==> config.mk <==
export PLATFORM = ihp-sg13g2
export DESIGN_NAME = alu_serial_ctrl
export DESIGN_NICKNAME = d
export VERILOG_FILES = /design/src/rtl/alu_pkg.sv /design/src/rtl/alu_serial_shreg.sv /design/src/rtl/alu_serial_ctrl.sv
export SDC_FILE = /design/constraint.sdc
export NUM_CORES = 1
export LEC_CHECK = 0
export BUFFER_PORTS_ARGS = -buffer_cell sg13g2_buf_2
export CAP_MARGIN = 20
export CORE_MARGIN = 25
export CORE_UTILIZATION = 57
export DETAILED_ROUTE_END_ITERATION = 6
export GPL_ROUTABILITY_DRIVEN = 1
export GPL_TIMING_DRIVEN = 0
export MAX_ROUTING_LAYER = Metal4
export PLACE_DENSITY = 0.95
export SETUP_SLACK_MARGIN = 0.3
export SLEW_MARGIN = 20
export SYNTH_ARGS = -nofsm -noshare
export SYNTH_HDL_FRONTEND = slang
export SYNTH_SLANG_ARGS = --single-unit
export TNS_END_PERCENT = 20
==> constraint.sdc <==
create_clock -name clk -period 2.6 [get_ports clk]
set_input_delay 0.52 -clock clk [delete_from_list [all_inputs] [get_ports clk]]
set_output_delay 0.52 -clock clk [all_outputs]
set_load 0.005 [all_outputs]
==> src/rtl/alu_pkg.sv <==
// Shared opcode and state encodings for the bit-serial ALU sequencer.
package alu_pkg;

  localparam logic [2:0] OP_ADD  = 3'b000;
  localparam logic [2:0] OP_AND  = 3'b001;
  localparam logic [2:0] OP_OR   = 3'b010;
  localparam logic [2:0] OP_XOR  = 3'b011;
  localparam logic [2:0] OP_XNOR = 3'b100;

  localparam logic [1:0] ST_IDLE = 2'd0;
  localparam logic [1:0] ST_RUN  = 2'd1;
  localparam logic [1:0] ST_DONE = 2'd2;

  // Codes above OP_XNOR have no slice function.
  function automatic logic op_legal(input logic [2:0] op);
    return (op <= OP_XNOR);
  endfunction

endpackage

==> src/rtl/alu_serial_shreg.sv <==
// W-bit register with parallel load and shift-right, serial data entering at the MSB.
module alu_serial_shreg #(
  parameter int unsigned W = 8
) (
  input  logic         clk,
  input  logic         rst_n,
  input  logic         load_i,
  input  logic [W-1:0] load_val_i,
  input  logic         shift_i,
  input  logic         sin_i,
  output logic [W-1:0] q_o
);

  logic [W-1:0] q_q;

  always_ff @(posedge clk or negedge rst_n) begin
    if (!rst_n) begin
      q_q <= '0;
    end else if (load_i) begin
      q_q <= load_val_i;
    end else if (shift_i) begin
      q_q <= {sin_i, q_q[W-1:1]};
    end
  end

  assign q_o = q_q;

endmodule

==> src/rtl/alu_serial_ctrl.sv <==
// Drives an external 1-bit ALU slice LSB-first for W cycles and assembles the W-bit result.
module alu_serial_ctrl
  import alu_pkg::*;
#(
  parameter int unsigned W = 8
) (
  input  logic         clk,
  input  logic         rst_n,
  input  logic         start,
  input  logic [2:0]   op,
  input  logic [W-1:0] opa,
  input  logic [W-1:0] opb,
  input  logic         cin,
  output logic         busy,
  output logic         done,
  output logic         err,
  output logic [W-1:0] result,
  output logic         cout,
  output logic [2:0]   alu_m,
  output logic         alu_a,
  output logic         alu_b,
  output logic         alu_c,
  input  logic         alu_out,
  input  logic         alu_next
);

  localparam int unsigned CNT_W = (W > 1) ? $clog2(W) : 1;
  localparam logic [CNT_W-1:0] CNT_LAST = CNT_W'(W - 1);

  logic [1:0]       state_q, state_d;
  logic [CNT_W-1:0] cnt_q, cnt_d;
  logic             carry_q, carry_d;
  logic [2:0]       m_q, m_d;
  logic             cout_q, cout_d;
  logic             err_q, err_d;
  logic             load_c, shift_c;
  logic [W-1:0]     a_q, b_q;

  alu_serial_shreg #(.W(W)) u_a_sh (
    .clk        (clk),
    .rst_n      (rst_n),
    .load_i     (load_c),
    .load_val_i (opa),
    .shift_i    (shift_c),
    .sin_i      (1'b0),
    .q_o        (a_q)
  );

  alu_serial_shreg #(.W(W)) u_b_sh (
    .clk        (clk),
    .rst_n      (rst_n),
    .load_i     (load_c),
    .load_val_i (opb),
    .shift_i    (shift_c),
    .sin_i      (1'b0),
    .q_o        (b_q)
  );

  // Result is never loaded; W shifts fully replace it, so it holds between runs.
  alu_serial_shreg #(.W(W)) u_res_sh (
    .clk        (clk),
    .rst_n      (rst_n),
    .load_i     (1'b0),
    .load_val_i ('0),
    .shift_i    (shift_c),
    .sin_i      (alu_out),
    .q_o        (result)
  );

  logic unused_sh_bits;
  assign unused_sh_bits = ^{a_q[W-1:1], b_q[W-1:1]};

  always_ff @(posedge clk or negedge rst_n) begin
    if (!rst_n) begin
      state_q <= ST_IDLE;
      cnt_q   <= '0;
      carry_q <= 1'b0;
      m_q     <= 3'b000;
      cout_q  <= 1'b0;
      err_q   <= 1'b0;
    end else begin
      state_q <= state_d;
      cnt_q   <= cnt_d;
      carry_q <= carry_d;
      m_q     <= m_d;
      cout_q  <= cout_d;
      err_q   <= err_d;
    end
  end

  always_comb begin
    state_d = state_q;
    cnt_d   = cnt_q;
    carry_d = carry_q;
    m_d     = m_q;
    cout_d  = cout_q;
    err_d   = err_q;
    load_c  = 1'b0;
    shift_c = 1'b0;
    case (state_q)
      ST_IDLE: begin
        if (start) begin
          if (op_legal(op)) begin
            load_c  = 1'b1;
            m_d     = op;
            carry_d = (op == OP_ADD) & cin;
            cnt_d   = '0;
            err_d   = 1'b0;
            state_d = ST_RUN;
          end else begin
            err_d   = 1'b1;
            state_d = ST_DONE;
          end
        end
      end
      ST_RUN: begin
        shift_c = 1'b1;
        cnt_d   = cnt_q + CNT_W'(1);
        if (m_q == OP_ADD) begin
          carry_d = alu_next;
        end
        if (cnt_q == CNT_LAST) begin
          cnt_d   = '0;
          cout_d  = (m_q == OP_ADD) & alu_next;
          state_d = ST_DONE;
        end
      end
      ST_DONE: begin
        // err is only meaningful alongside done.
        err_d   = 1'b0;
        state_d = ST_IDLE;
      end
      default: begin
        state_d = ST_IDLE;
      end
    endcase
  end

  logic in_run_c;
  assign in_run_c = (state_q == ST_RUN);

  assign busy  = in_run_c;
  assign done  = (state_q == ST_DONE);
  assign err   = err_q;
  assign cout  = cout_q;
  assign alu_m = in_run_c ? m_q : 3'b000;
  assign alu_a = in_run_c & a_q[0];
  assign alu_b = in_run_c & b_q[0];
  assign alu_c = in_run_c & (m_q == OP_ADD) & carry_q;

endmodule

Word-level counts from Yosys, hierarchy flattened
Index checks and enable logic that the tools add are counted.
{"block": "op_classes", "addsub": 1, "magnitude_cmp": 1, "eq_ne": 7, "mux": 24, "bitwise": 6, "reduce_logical": 12}
{"cell": "$mux 8", "count": 4}
{"cell": "$mux 3", "count": 4}
{"cell": "$mux 1", "count": 9}
{"cell": "$and 1x1->1", "count": 6}
{"cell": "$logic_not 3->1", "count": 2}
{"cell": "$mux 2", "count": 3}
{"cell": "$pmux 3 s2", "count": 1}
{"cell": "$reduce_and 2->1", "count": 3}
{"cell": "$reduce_and 3->1", "count": 2}
{"cell": "$reduce_bool 2->1", "count": 3}
{"cell": "$ne 2x1->1 const B", "count": 2}
{"cell": "$ne 2x2->1 const B", "count": 2}
{"cell": "$pmux 1 s2", "count": 2}
{"cell": "$pmux 2 s2", "count": 1}
{"cell": "$reduce_and 4->1", "count": 1}
{"cell": "$add 3x1->3 const B", "count": 1}
{"cell": "$eq 3x3->1 const B", "count": 1}
{"cell": "$le 3x3->1 const B", "count": 1}
{"cell": "$eq 2x1->1 const B", "count": 1}
{"cell": "$eq 2x2->1 const B", "count": 1}
{"cell": "$logic_not 2->1", "count": 1}
{"block": "totals", "register_bits": 35, "input_bits": 25, "out_inout_bits": 18, "wordCells": 60}

Longest topological paths before layout
Gate-level depths: netlist (run 1).
{"block": "logic_depth", "word_depth": 5, "ltp_mapped": 6, "depth_no_buf": 5}

Cells and area by module
Synthesis (run 1) repeated with hierarchy kept, for this count alone.
{"block": "unflattened", "cells_unflattened": 144, "hier_area_um2": 3265.8}
{"module": "alu_serial_shreg", "n_inst": 3, "cells_per_inst": 26, "area_each_um2": 736.6, "seq_area_each_um2": 391.9}
{"module": "alu_serial_ctrl", "n_inst": 1, "cells_per_inst": 66, "area_each_um2": 1055.9, "seq_area_each_um2": 538.9}

Worst setup path before layout (run 1)
No wires, ideal clock.
{"block": "synth_path", "path_kind": "in2reg", "startpoint": "input port op[0]", "endpoint": "register carry_q", "setup_time_ns": 0.136, "t_arrival_ns": 1.032, "required_ns": 2.464, "slack_ns": 1.432, "path_stages": 6, "path_buffers": 2, "cell_sequence": "o21ai_1 -> nand3b_1 -> buf_2 -> buf_8 -> nor3_1 -> a221oi_1"}
{"block": "synth_between", "elab_chain_len": 5}
{"item": "start, declared", "line_no": "alu_serial_ctrl.sv:10", "text": "input logic [2:0] op,"}
{"item": "$logic_not 3->1", "line_no": "alu_serial_ctrl.sv:106", "text": "carry_d = (op == OP_ADD) & cin;"}
{"item": "$and 1x1->1", "line_no": "alu_serial_ctrl.sv:106"}
{"item": "$mux 1", "line_no": "alu_serial_ctrl.sv:103", "text": "if (op_legal(op)) begin"}
{"item": "$mux 1", "line_no": "alu_serial_ctrl.sv:102", "text": "if (start) begin"}
{"item": "$pmux 1 s2", "line_no": "alu_serial_ctrl.sv:100", "text": "case (state_q)"}
{"item": "end signal, assigned", "line_no": "alu_serial_ctrl.sv:84", "text": "carry_q <= carry_d;"}
{"item": "end, declared", "line_no": "alu_serial_ctrl.sv:32", "text": "logic carry_q, carry_d;"}
Parallel ways exist; a longest one is shown, timed or not. The select of a mux whose other input is x is not followed.
A chain may end at the register's enable or synchronous reset.

Final worst setup path (run 1)
{"block": "layout_path", "startpoint": "register state_q[1]", "endpoint": "output port alu_m[2]"}
{"block": "layout_between", "elab_chain_len": 2}
{"item": "start, declared", "line_no": "alu_serial_ctrl.sv:30", "text": "logic [1:0] state_q, state_d;"}
{"item": "start signal, assigned", "line_no": "alu_serial_ctrl.sv:82", "text": "state_q <= state_d;"}
{"item": "$eq 2x1->1", "line_no": "alu_serial_ctrl.sv:140", "text": "assign in_run_c = (state_q == ST_RUN);"}
{"item": "$mux 3", "line_no": "alu_serial_ctrl.sv:146", "text": "assign alu_m = in_run_c ? m_q : 3'b000;"}
{"item": "end, declared", "line_no": "alu_serial_ctrl.sv:19", "text": "output logic [2:0] alu_m,"}
Every way passes these cells.

==> impl_results.md, run 1 <==
- Nets: 229
- First-pass DRT Iterations: 4
- Number of tapcells: 0
- Cell with the largest stage delay on the worst path: sg13g2_dfrbpq_1
- Most used DFF post-synth: sg13g2_dfrbpq_1
- Reg2reg end: u_res_sh.q_o[2]$_DFFE_PN0P_
- Total Wirelength: a little over 6000 um
- Library cells used by synthesis: 25
- Internal power of the cells: about 1.6 mW
- Run status: finished clean
- Pins over their slew limit: 0
- Clock root buffer: sg13g2_buf_4
- Seq cells post-synth: 35
- Cell accounting for the most synthesized area: sg13g2_dfrbpq_1
- Number of levels the H-tree was split into: 3
- Fin worst setup slack: between 0.6 and 0.7 ns
- Post-CTS sizing: 0
- Vias per Instance: about 6
- GPL Wtd Cong: 0.659
- Largest fanout of any net on the critical path: 8
- Worst reg-to-reg path cell count: 6
- Count of nets left with antenna violations after detail routing: 0
- Slowest stage delay, CP: roughly 0.23 ns
- Combinational cell fraction of total power: 32.4%
- Net Sw Frac: ~24%
- Gate count of the mapped netlist: 138
- Class of the most critical hold timing path: reg2reg
- GRT Total Usage: slightly below 8%
- Worst-case register-to-register setup slack: approximately 1.3 ns
- Util after Layout: 74.0%
- Worst setup path class: reg2out
- Power consumption: 2.16 mW
- Non-filler cells, final: 207
- Launching element type of the critical path: flip-flop
- Final critical path time including I/O delays and setup: between 1.5 and 2 ns
- Number of endpoints with negative hold slack in the final report: 0
- Cell Chain, Critical Path: nand2b_2 > buf_2 > buf_1 > buf_4 > buf_1 > nor2_1 > buf_2
- Hold Crit Depth: 2
- Number of buffers created by CTS: 9
- Placed Cells incl. Taps: 193
- Most used standard cell by instance count after synthesis: sg13g2_dfrbpq_1
- Max Clock Skew: ~0.0079 ns
- Final Setup Violations: 0
- Signal arrival time at the worst endpoint: approximately 1.4 ns
- Sequential cell fraction of total power: about 56%
- FF-to-FF Start: state_q[1]$_DFFE_PN0P_
- Count of buffer and inverter cells on the critical path: 5
- Max Freq: ~520 MHz
- Unrepaired setup endpoints after global routing: no
- Total power density per cell area: a little under 600 mW/mm^2
- Largest net degree at the start of global routing: 9
- Share of layout cells above drive strength 1: between 30 and 40%
- Static leakage: around 110 nW
- Accumulated negative setup slack: 0 ns
- Die outline height: 122 um
- Avg Inst Size Synth: between 20 and 25 um^2
- X dimension of the die: around 120 um
- Switching power: 0.529 mW
- Vias in the first global route: 1,344
- Kind of end point of the critical path: output pin
- Data required time at the worst endpoint: 2.08 ns
- Violation count after the first detailed-route iteration: 81
- Overall overflow remaining after global route: 0
- Growth of design area from synthesis to finish: 21.2%
- Worst Tran Pin Value: roughly 0.25 ns
- Portion of synthesized cell area occupied by the leading cell type: between 50 and 60%
- Clock transition at the registers of the reported paths: around 0.04 ns
- Proportion of power drawn by the clock network: 12.0%
- Row count: 18
- Family with the most delay on the worst path: buffers and inverters
- Post-placement worst setup slack: approximately 0.9 ns
- Share of synthesized area occupied by flip-flops and latches: ~57%
- Number of buffers between clock root and the deepest sink: 2
- Core area: roughly 0.0049 mm^2
- Clock net sink count: 35
- Wire length of the first global-routing pass: ~9500 um
- Clock tree from TritonCTS: built
- Total number of vias: roughly 1,300
- Area enclosed by the die boundary: between 0.01 and 0.015 mm^2
- Detailed-route wire length per cell: around 30 um
- Latest clock arrival within the worst-skew pair: approximately 0.22 ns
- Final routed DRC violation total: 0
- Syn Std Cell Area: between 0.002 and 0.003 mm^2
- Half-perimeter wire length after detailed placement: roughly 4900 um
- Number of max-cap violations: 0
- Hold buffer count at CTS: 0
- Pins over their fanout limit: 0
- Cell types occupying the most area after synthesis: sg13g2_dfrbpq_1 (57%), sg13g2_mux2_1 (19%), sg13g2_a21oi_1 (3.3%)
- Effective utilization at floorplan: between 60% and 70%
- Number of top-level pins: between 40 and 50
- Maximum ir drop on the vdd rail: roughly 2.7 mV
- Startpoint of the tightest hold check path: u_b_sh.q_o[7]$_DFFE_PN0P_
- Number of antenna violations at the first check in global routing: 0
- Post-CTS setup-driven buffer insertion count: 0
- Post-synth net total: 163
- Top cell types by occurrence after synthesis: sg13g2_dfrbpq_1 (35), sg13g2_mux2_1 (31), sg13g2_a21oi_1 (11)
- Sink of the worst hold path: u_b_sh.q_o[7]$_DFFE_PN0P_
- Synth Warn #: 1
- Quantity of I/O buffers inserted on ports: 42
- Share of the clock period used by the worst path after layout: between 70 and 80%
- Antenna diode count: 0
- Rel. slew slack: about nine tenths
## cell usage in the layout (no fill, tap or decap), drive strengths merged, types with 2 or more instances in the layout
cell type	count
o21ai	7
nand2	2
nor2b	2
a21oi	12
nor2	8
nand3	3
nor4	4
and2	9
a22oi	2
buf	72
inv	14
mux2	31
dfrbpq	35
## through the flow
stage | area, um^2 | hold WS [ns]
floorplan | 2990 | 0.266
global placement | 3370 | 0.277
detailed placement | 3470 | 0.291
CTS | 3630 | 0.302
global route | 3630 | 0.329
finish | 3630 | 0.301
## registers in the layout, indices dropped and copies added (netlist names)
| register | count |
|---|---|
| m_q | 3 |
| u_res_sh.q_o | 8 |
| cout | 1 |
| u_a_sh.q_o | 8 |
| u_b_sh.q_o | 8 |
| err | 1 |
| cnt_q | 3 |
| carry_q | 1 |
| state_q | 2 |
## cells by family after synthesis
| family | count (synthesis) | synth area share (%) |
|---|---|---|
| AOI/OAI and AO/OA | 22 | 7.15 |
| and+or+nand+nor | 33 | 10.6 |
| buffers and inverters | 17 | 6.13 |
| muxes | 31 | 18.8 |
| DFF | 35 | 57.3 |
## worst max-delay path by stage
| stage | startpoint | endpoint | slack (ns) | cells past startpoint |
|---|---|---|---|---|
| 5_1_grt | state_q[1]$_DFFE_PN0P_ | alu_m[2] | 0.54 | 7 |
| 3_3_place_gp | state_q[1]$_DFFE_PN0P_ | alu_m[0] | 1.29 | 6 |
| 4_1_cts | state_q[1]$_DFFE_PN0P_ | alu_m[2] | 0.66 | 7 |
| 2_1_floorplan | op[0] | carry_q$_DFFE_PN0P_ | 1.43 | 6 |
| 3_5_place_dp | state_q[1]$_DFFE_PN0P_ | alu_m[2] | 0.90 | 7 |
| 6_report | state_q[1]$_DFFE_PN0P_ | alu_m[2] | 0.66 | 7 |
## tightest hold or removal path, delay by kind of cell, from the launching register on
kind,cells,cell delay (ns)
DFF,1,0.18
AOI/OAI and AO/OA,1,0.04
and+or+nand+nor,1,0.04
## cell type report
cell class              instances  area (um^2)
flip-flops and latches         35         1710
fillers                       209         1270
multi-input cells              86         1090
repair buffers                 55          475
plain buffers                   8          132
clock buffers                   9          131
inverters                       9         50.8
clock inverters                 5         27.2
## power by group through the flow
stage / Combinational, mW / Clock [mW] / Sequential, mW
5_1_grt: 0.770 / 0.289 / 1.22
3_5_place_dp: 0.704 / 0 / 1.21
4_1_cts: 0.710 / 0.264 / 1.20
6_report: 0.702 / 0.260 / 1.20
2_1_floorplan: 0.472 / 0 / 1.18
3_3_place_gp: 0.647 / 0 / 1.19
## layer usage
metal | vias to the layer above | routed length [um] | GRT usage, %
Metal2 | 576 | 3310 | 14.7
Metal4 | 0 | 145 | 0
Metal5 | - | 0 | -
Metal1 | 649 | - | -
Metal3 | 31 | 2680 | 8.76
Power figures use the tool's default switching activity.
==> run 2, diff against run 1 <==
--- a/config.mk
+++ b/config.mk
@@ -8,12 +8,12 @@
 export BUFFER_PORTS_ARGS = -buffer_cell sg13g2_buf_2
 export CAP_MARGIN = 20
 export CORE_MARGIN = 25
-export CORE_UTILIZATION = 57
+export CORE_UTILIZATION = 48
 export DETAILED_ROUTE_END_ITERATION = 6
 export GPL_ROUTABILITY_DRIVEN = 1
 export GPL_TIMING_DRIVEN = 0
 export MAX_ROUTING_LAYER = Metal4
-export PLACE_DENSITY = 0.95
+export PLACE_DENSITY = 0.87
 export SETUP_SLACK_MARGIN = 0.3
 export SLEW_MARGIN = 20
 export SYNTH_ARGS = -nofsm -noshare
==> constraint.sdc (replaced) <==
create_clock -name clk -period 1.7 [get_ports clk]
set_input_delay 0.34 -clock clk [delete_from_list [all_inputs] [get_ports clk]]
set_output_delay 0.34 -clock clk [all_outputs]
set_load 0.005 [all_outputs]
==> run 2 against run 1 <==
Clock-buffer cell count did not move. Power rose by 58%. Highest routed layer unchanged. First-iteration DRC count fell by 58%. Critical path type unchanged. Via count decreased by 5.1%. Hold slack worse by 0.0099 ns. Global-route usage is 0.98 points lower. Die area increased by 11%. Worst setup slack got worse by 0.31 ns. Wire length down 8.9%.
==> impl_results.md, run 2 (synthesis gave the netlist of run 1 again) <==
- Area enclosed by the die boundary: 0.0166 mm^2 (was 0.0150 mm^2)
- Clock tree from TritonCTS: built (unchanged)
- Cell with the largest stage delay on the worst path: sg13g2_dfrbpq_2 (was sg13g2_dfrbpq_1)
- Final Setup Violations: 0 (unchanged)
- Detailed-route wire length per cell: 26.6 um (was 29.7 um)
- Number of buffers created by CTS: 9 (unchanged)
- Quantity of I/O buffers inserted on ports: 42 (unchanged)
- Total number of vias: 1,192 (was 1,256)
- Half-perimeter wire length after detailed placement: 4320 um (was 4920 um)
- Number of endpoints with negative hold slack in the final report: 0 (unchanged)
- Maximum ir drop on the vdd rail: 4.93 mV (was 2.67 mV)
- Antenna diode count: 0 (unchanged)
- Vias per Instance: 5.68 (was 6.07)
- Run status: finished clean (unchanged)
- Clock transition at the registers of the reported paths: 0.04 ns (about the same)
- GRT Total Usage: 6.92% (was 7.90%)
- Signal arrival time at the worst endpoint: 1.01 ns (was 1.42 ns)
- Violation count after the first detailed-route iteration: 34 (was 81)
- Growth of design area from synthesis to finish: 25.4% (was 21.2%)
- Total Wirelength: 5590 um (was 6140 um)
- Overall overflow remaining after global route: 0 (unchanged)
- Number of tapcells: 0 (unchanged)
- Cell Chain, Critical Path: nand2b_2 > buf_8 > buf_16 > buf_8 > buf_8 > nor2_2 > buf_2 (was nand2b_2 > buf_2 > buf_1 > buf_4 > buf_1 > nor2_1 > buf_2)
- Core area: 0.00591 mm^2 (was 0.00490 mm^2)
- Share of the clock period used by the worst path after layout: 79.2%
- Share of layout cells above drive strength 1: 33.3% (was 30.9%)
- Number of max-cap violations: 0 (unchanged)
- Pins over their slew limit: 0 (unchanged)
- X dimension of the die: 129 um (was 122 um)
- Clock root buffer: sg13g2_buf_4 (unchanged)
- Largest net degree at the start of global routing: 9 (unchanged)
- Clock net sink count: 35 (unchanged)
- Count of nets left with antenna violations after detail routing: 0 (unchanged)
- Count of buffer and inverter cells on the critical path: 5 (unchanged)
- Cell mode on critical path: sg13g2_buf_8
- Max Freq: 743 MHz
- Data required time at the worst endpoint: 1.36 ns (was 2.08 ns)
- Wire length of the first global-routing pass: 8670 um (was 9490 um)
- Worst setup path class: reg2out (unchanged)
- Worst Tran Pin Value: 0.228 ns (was 0.249 ns)
- Largest fanout of any net on the critical path: 8 (unchanged)
- Latest clock arrival within the worst-skew pair: 0.22 ns (about the same)
- Hold buffer count at CTS: 0 (unchanged)
- Most common cell after layout, fill and taps aside: sg13g2_buf_2 (unchanged)
- Final critical path time including I/O delays and setup: about 1.3 ns
- Die outline height: 129 um (was 122 um)
- Number of fill cells in the layout: 313 (was 209)
- Nets: 232 (was 229)
- Pins over their fanout limit: 0 (unchanged)
- Row count: 20 (was 18)
- Total power density per cell area: 911 mW/mm^2 (was 597 mW/mm^2)
- Final routed DRC violation total: 0 (unchanged)
- First-pass DRT Iterations: 4 (unchanged)
- Number of top-level pins: 43 (unchanged)
- Number of levels the H-tree was split into: 3 (unchanged)
- Rel. slew slack: 90.9% (was 90.0%)
- Vias in the first global route: 1,306 (was 1,344)
- Kind of end point of the critical path: output pin (unchanged)
- Class of the most critical hold timing path: in2reg (was reg2reg)
- Launching element type of the critical path: flip-flop (unchanged)
- Family with the most delay on the worst path: buffers and inverters (unchanged)
- Number of antenna violations at the first check in global routing: 0 (unchanged)
- Unrepaired setup endpoints after global routing: yes (was no)
- Accumulated negative setup slack: 0 ns (unchanged)
- Max Clock Skew: 0.00320 ns (was 0.00790 ns)
- Static leakage: 159 nW (was 106 nW)
- GPL Wtd Cong: 0.641 (was 0.659)
- Slowest stage delay, CP: 0.19 ns (was 0.23 ns)
- Power consumption: 3.42 mW (was 2.16 mW)
- Effective utilization at floorplan: 50.6% (was 61.1%)
- Leading cell types in the layout, fill and taps excluded: sg13g2_buf_2 (43), sg13g2_dfrbpq_1 (33), sg13g2_mux2_1 (31) (was sg13g2_buf_2 (44), sg13g2_dfrbpq_1 (35), sg13g2_mux2_1 (31))
- Number of buffers between clock root and the deepest sink: 2 (unchanged)
run 2: cell types whose count changed in the layout (fill, tap and decap cells not counted):
| cell | before | now |
|---|---|---|
| sg13g2_buf_16 | 0 | 1 |
| sg13g2_buf_2 | 44 | 43 |
| sg13g2_buf_4 | 12 | 11 |
| sg13g2_buf_8 | 3 | 7 |
| sg13g2_dfrbpq_1 | 35 | 33 |
| sg13g2_dfrbpq_2 | 0 | 2 |
| sg13g2_inv_2 | 1 | 0 |
| sg13g2_inv_4 | 0 | 1 |
| sg13g2_nor2_1 | 8 | 7 |
| sg13g2_nor2_2 | 0 | 1 |
run 2: power by group:
part	internal, mW	switching, mW	total [mW]
sequential	1.67	0.157	1.82
combinational	0.764	0.444	1.21
clock	0.202	0.187	0.390
run 2: cell type report:
class	count	area, um^2	share of cell area (%)
Sequential cell	35	1720	45.8
Multi-Input combinational cell	86	1100	29.3
Timing Repair Buffer	58	568	15.1
Buffer	8	156	4.16
Clock buffer	9	131	3.48
Inverter	9	54.4	1.45
Clock inverter	5	27.2	0.725
run 2: what timing repair did:
item                       4_1_cts  5_1_grt
setup endpoints to repair        6        5
setup buffers                    2        2
resized for setup               12        4
run 2: worst paths after layout:
kind / startpoint / end / slack (ns) / cells past startpoint
max in group asynchronous: rst_n / u_res_sh.q_o[4]$_DFFE_PN0P_ / 0.91 / 3
worst min-delay path: opa[7] / u_a_sh.q_o[7]$_DFFE_PN0P_ / 0.29 / 3
worst max-delay path: state_q[1]$_DFFE_PN0P_ / alu_m[2] / 0.35 / 7
worst max register to register: state_q[0]$_DFFE_PN0P_ / u_a_sh.q_o[4]$_DFFE_PN0P_ / 0.58 / 7
worst min register to register: u_a_sh.q_o[7]$_DFFE_PN0P_ / u_a_sh.q_o[7]$_DFFE_PN0P_ / 0.30 / 2
min in group asynchronous: rst_n / m_q[1]$_DFFE_PN0P_ / 0.50 / 2
run 2: per-layer routing:
| metal | up-vias | global-route usage (%) | share of wire, % | wire (um) |
|---|---|---|---|---|
| Metal4 | 0 | 0 | 0.98 | 55 |
| Metal1 | 651 | - | - | - |
| Metal2 | 528 | 12.4 | 54 | 3000 |
| Metal3 | 13 | 7.99 | 45 | 2530 |
| Metal5 | - | - | 0 | 0 |
run 2: tightest hold or removal path: cells and delay by family:
kind | cells | cell delay, ns
buffers and inverters | 2 | 0.09
AO/OA/AOI/OAI | 1 | 0.05
run 2: through the flow:
stage | setup slack, ns | cell area [um^2] | std cells | hold slack [ns] | utilization (%)
global route | 0.286 | 3750 | 210 | 0.274 | 63.4
detailed placement | 0.177 | 3460 | 192 | 0.291 | 58.5
floorplan | 0.712 | 2990 | 138 | 0.266 | -
CTS | 0.314 | 3690 | 208 | 0.284 | 62.5
finish | 0.354 | 3750 | 210 | 0.291 | 63.4
global placement | 0.547 | 3370 | 180 | 0.278 | 57.0
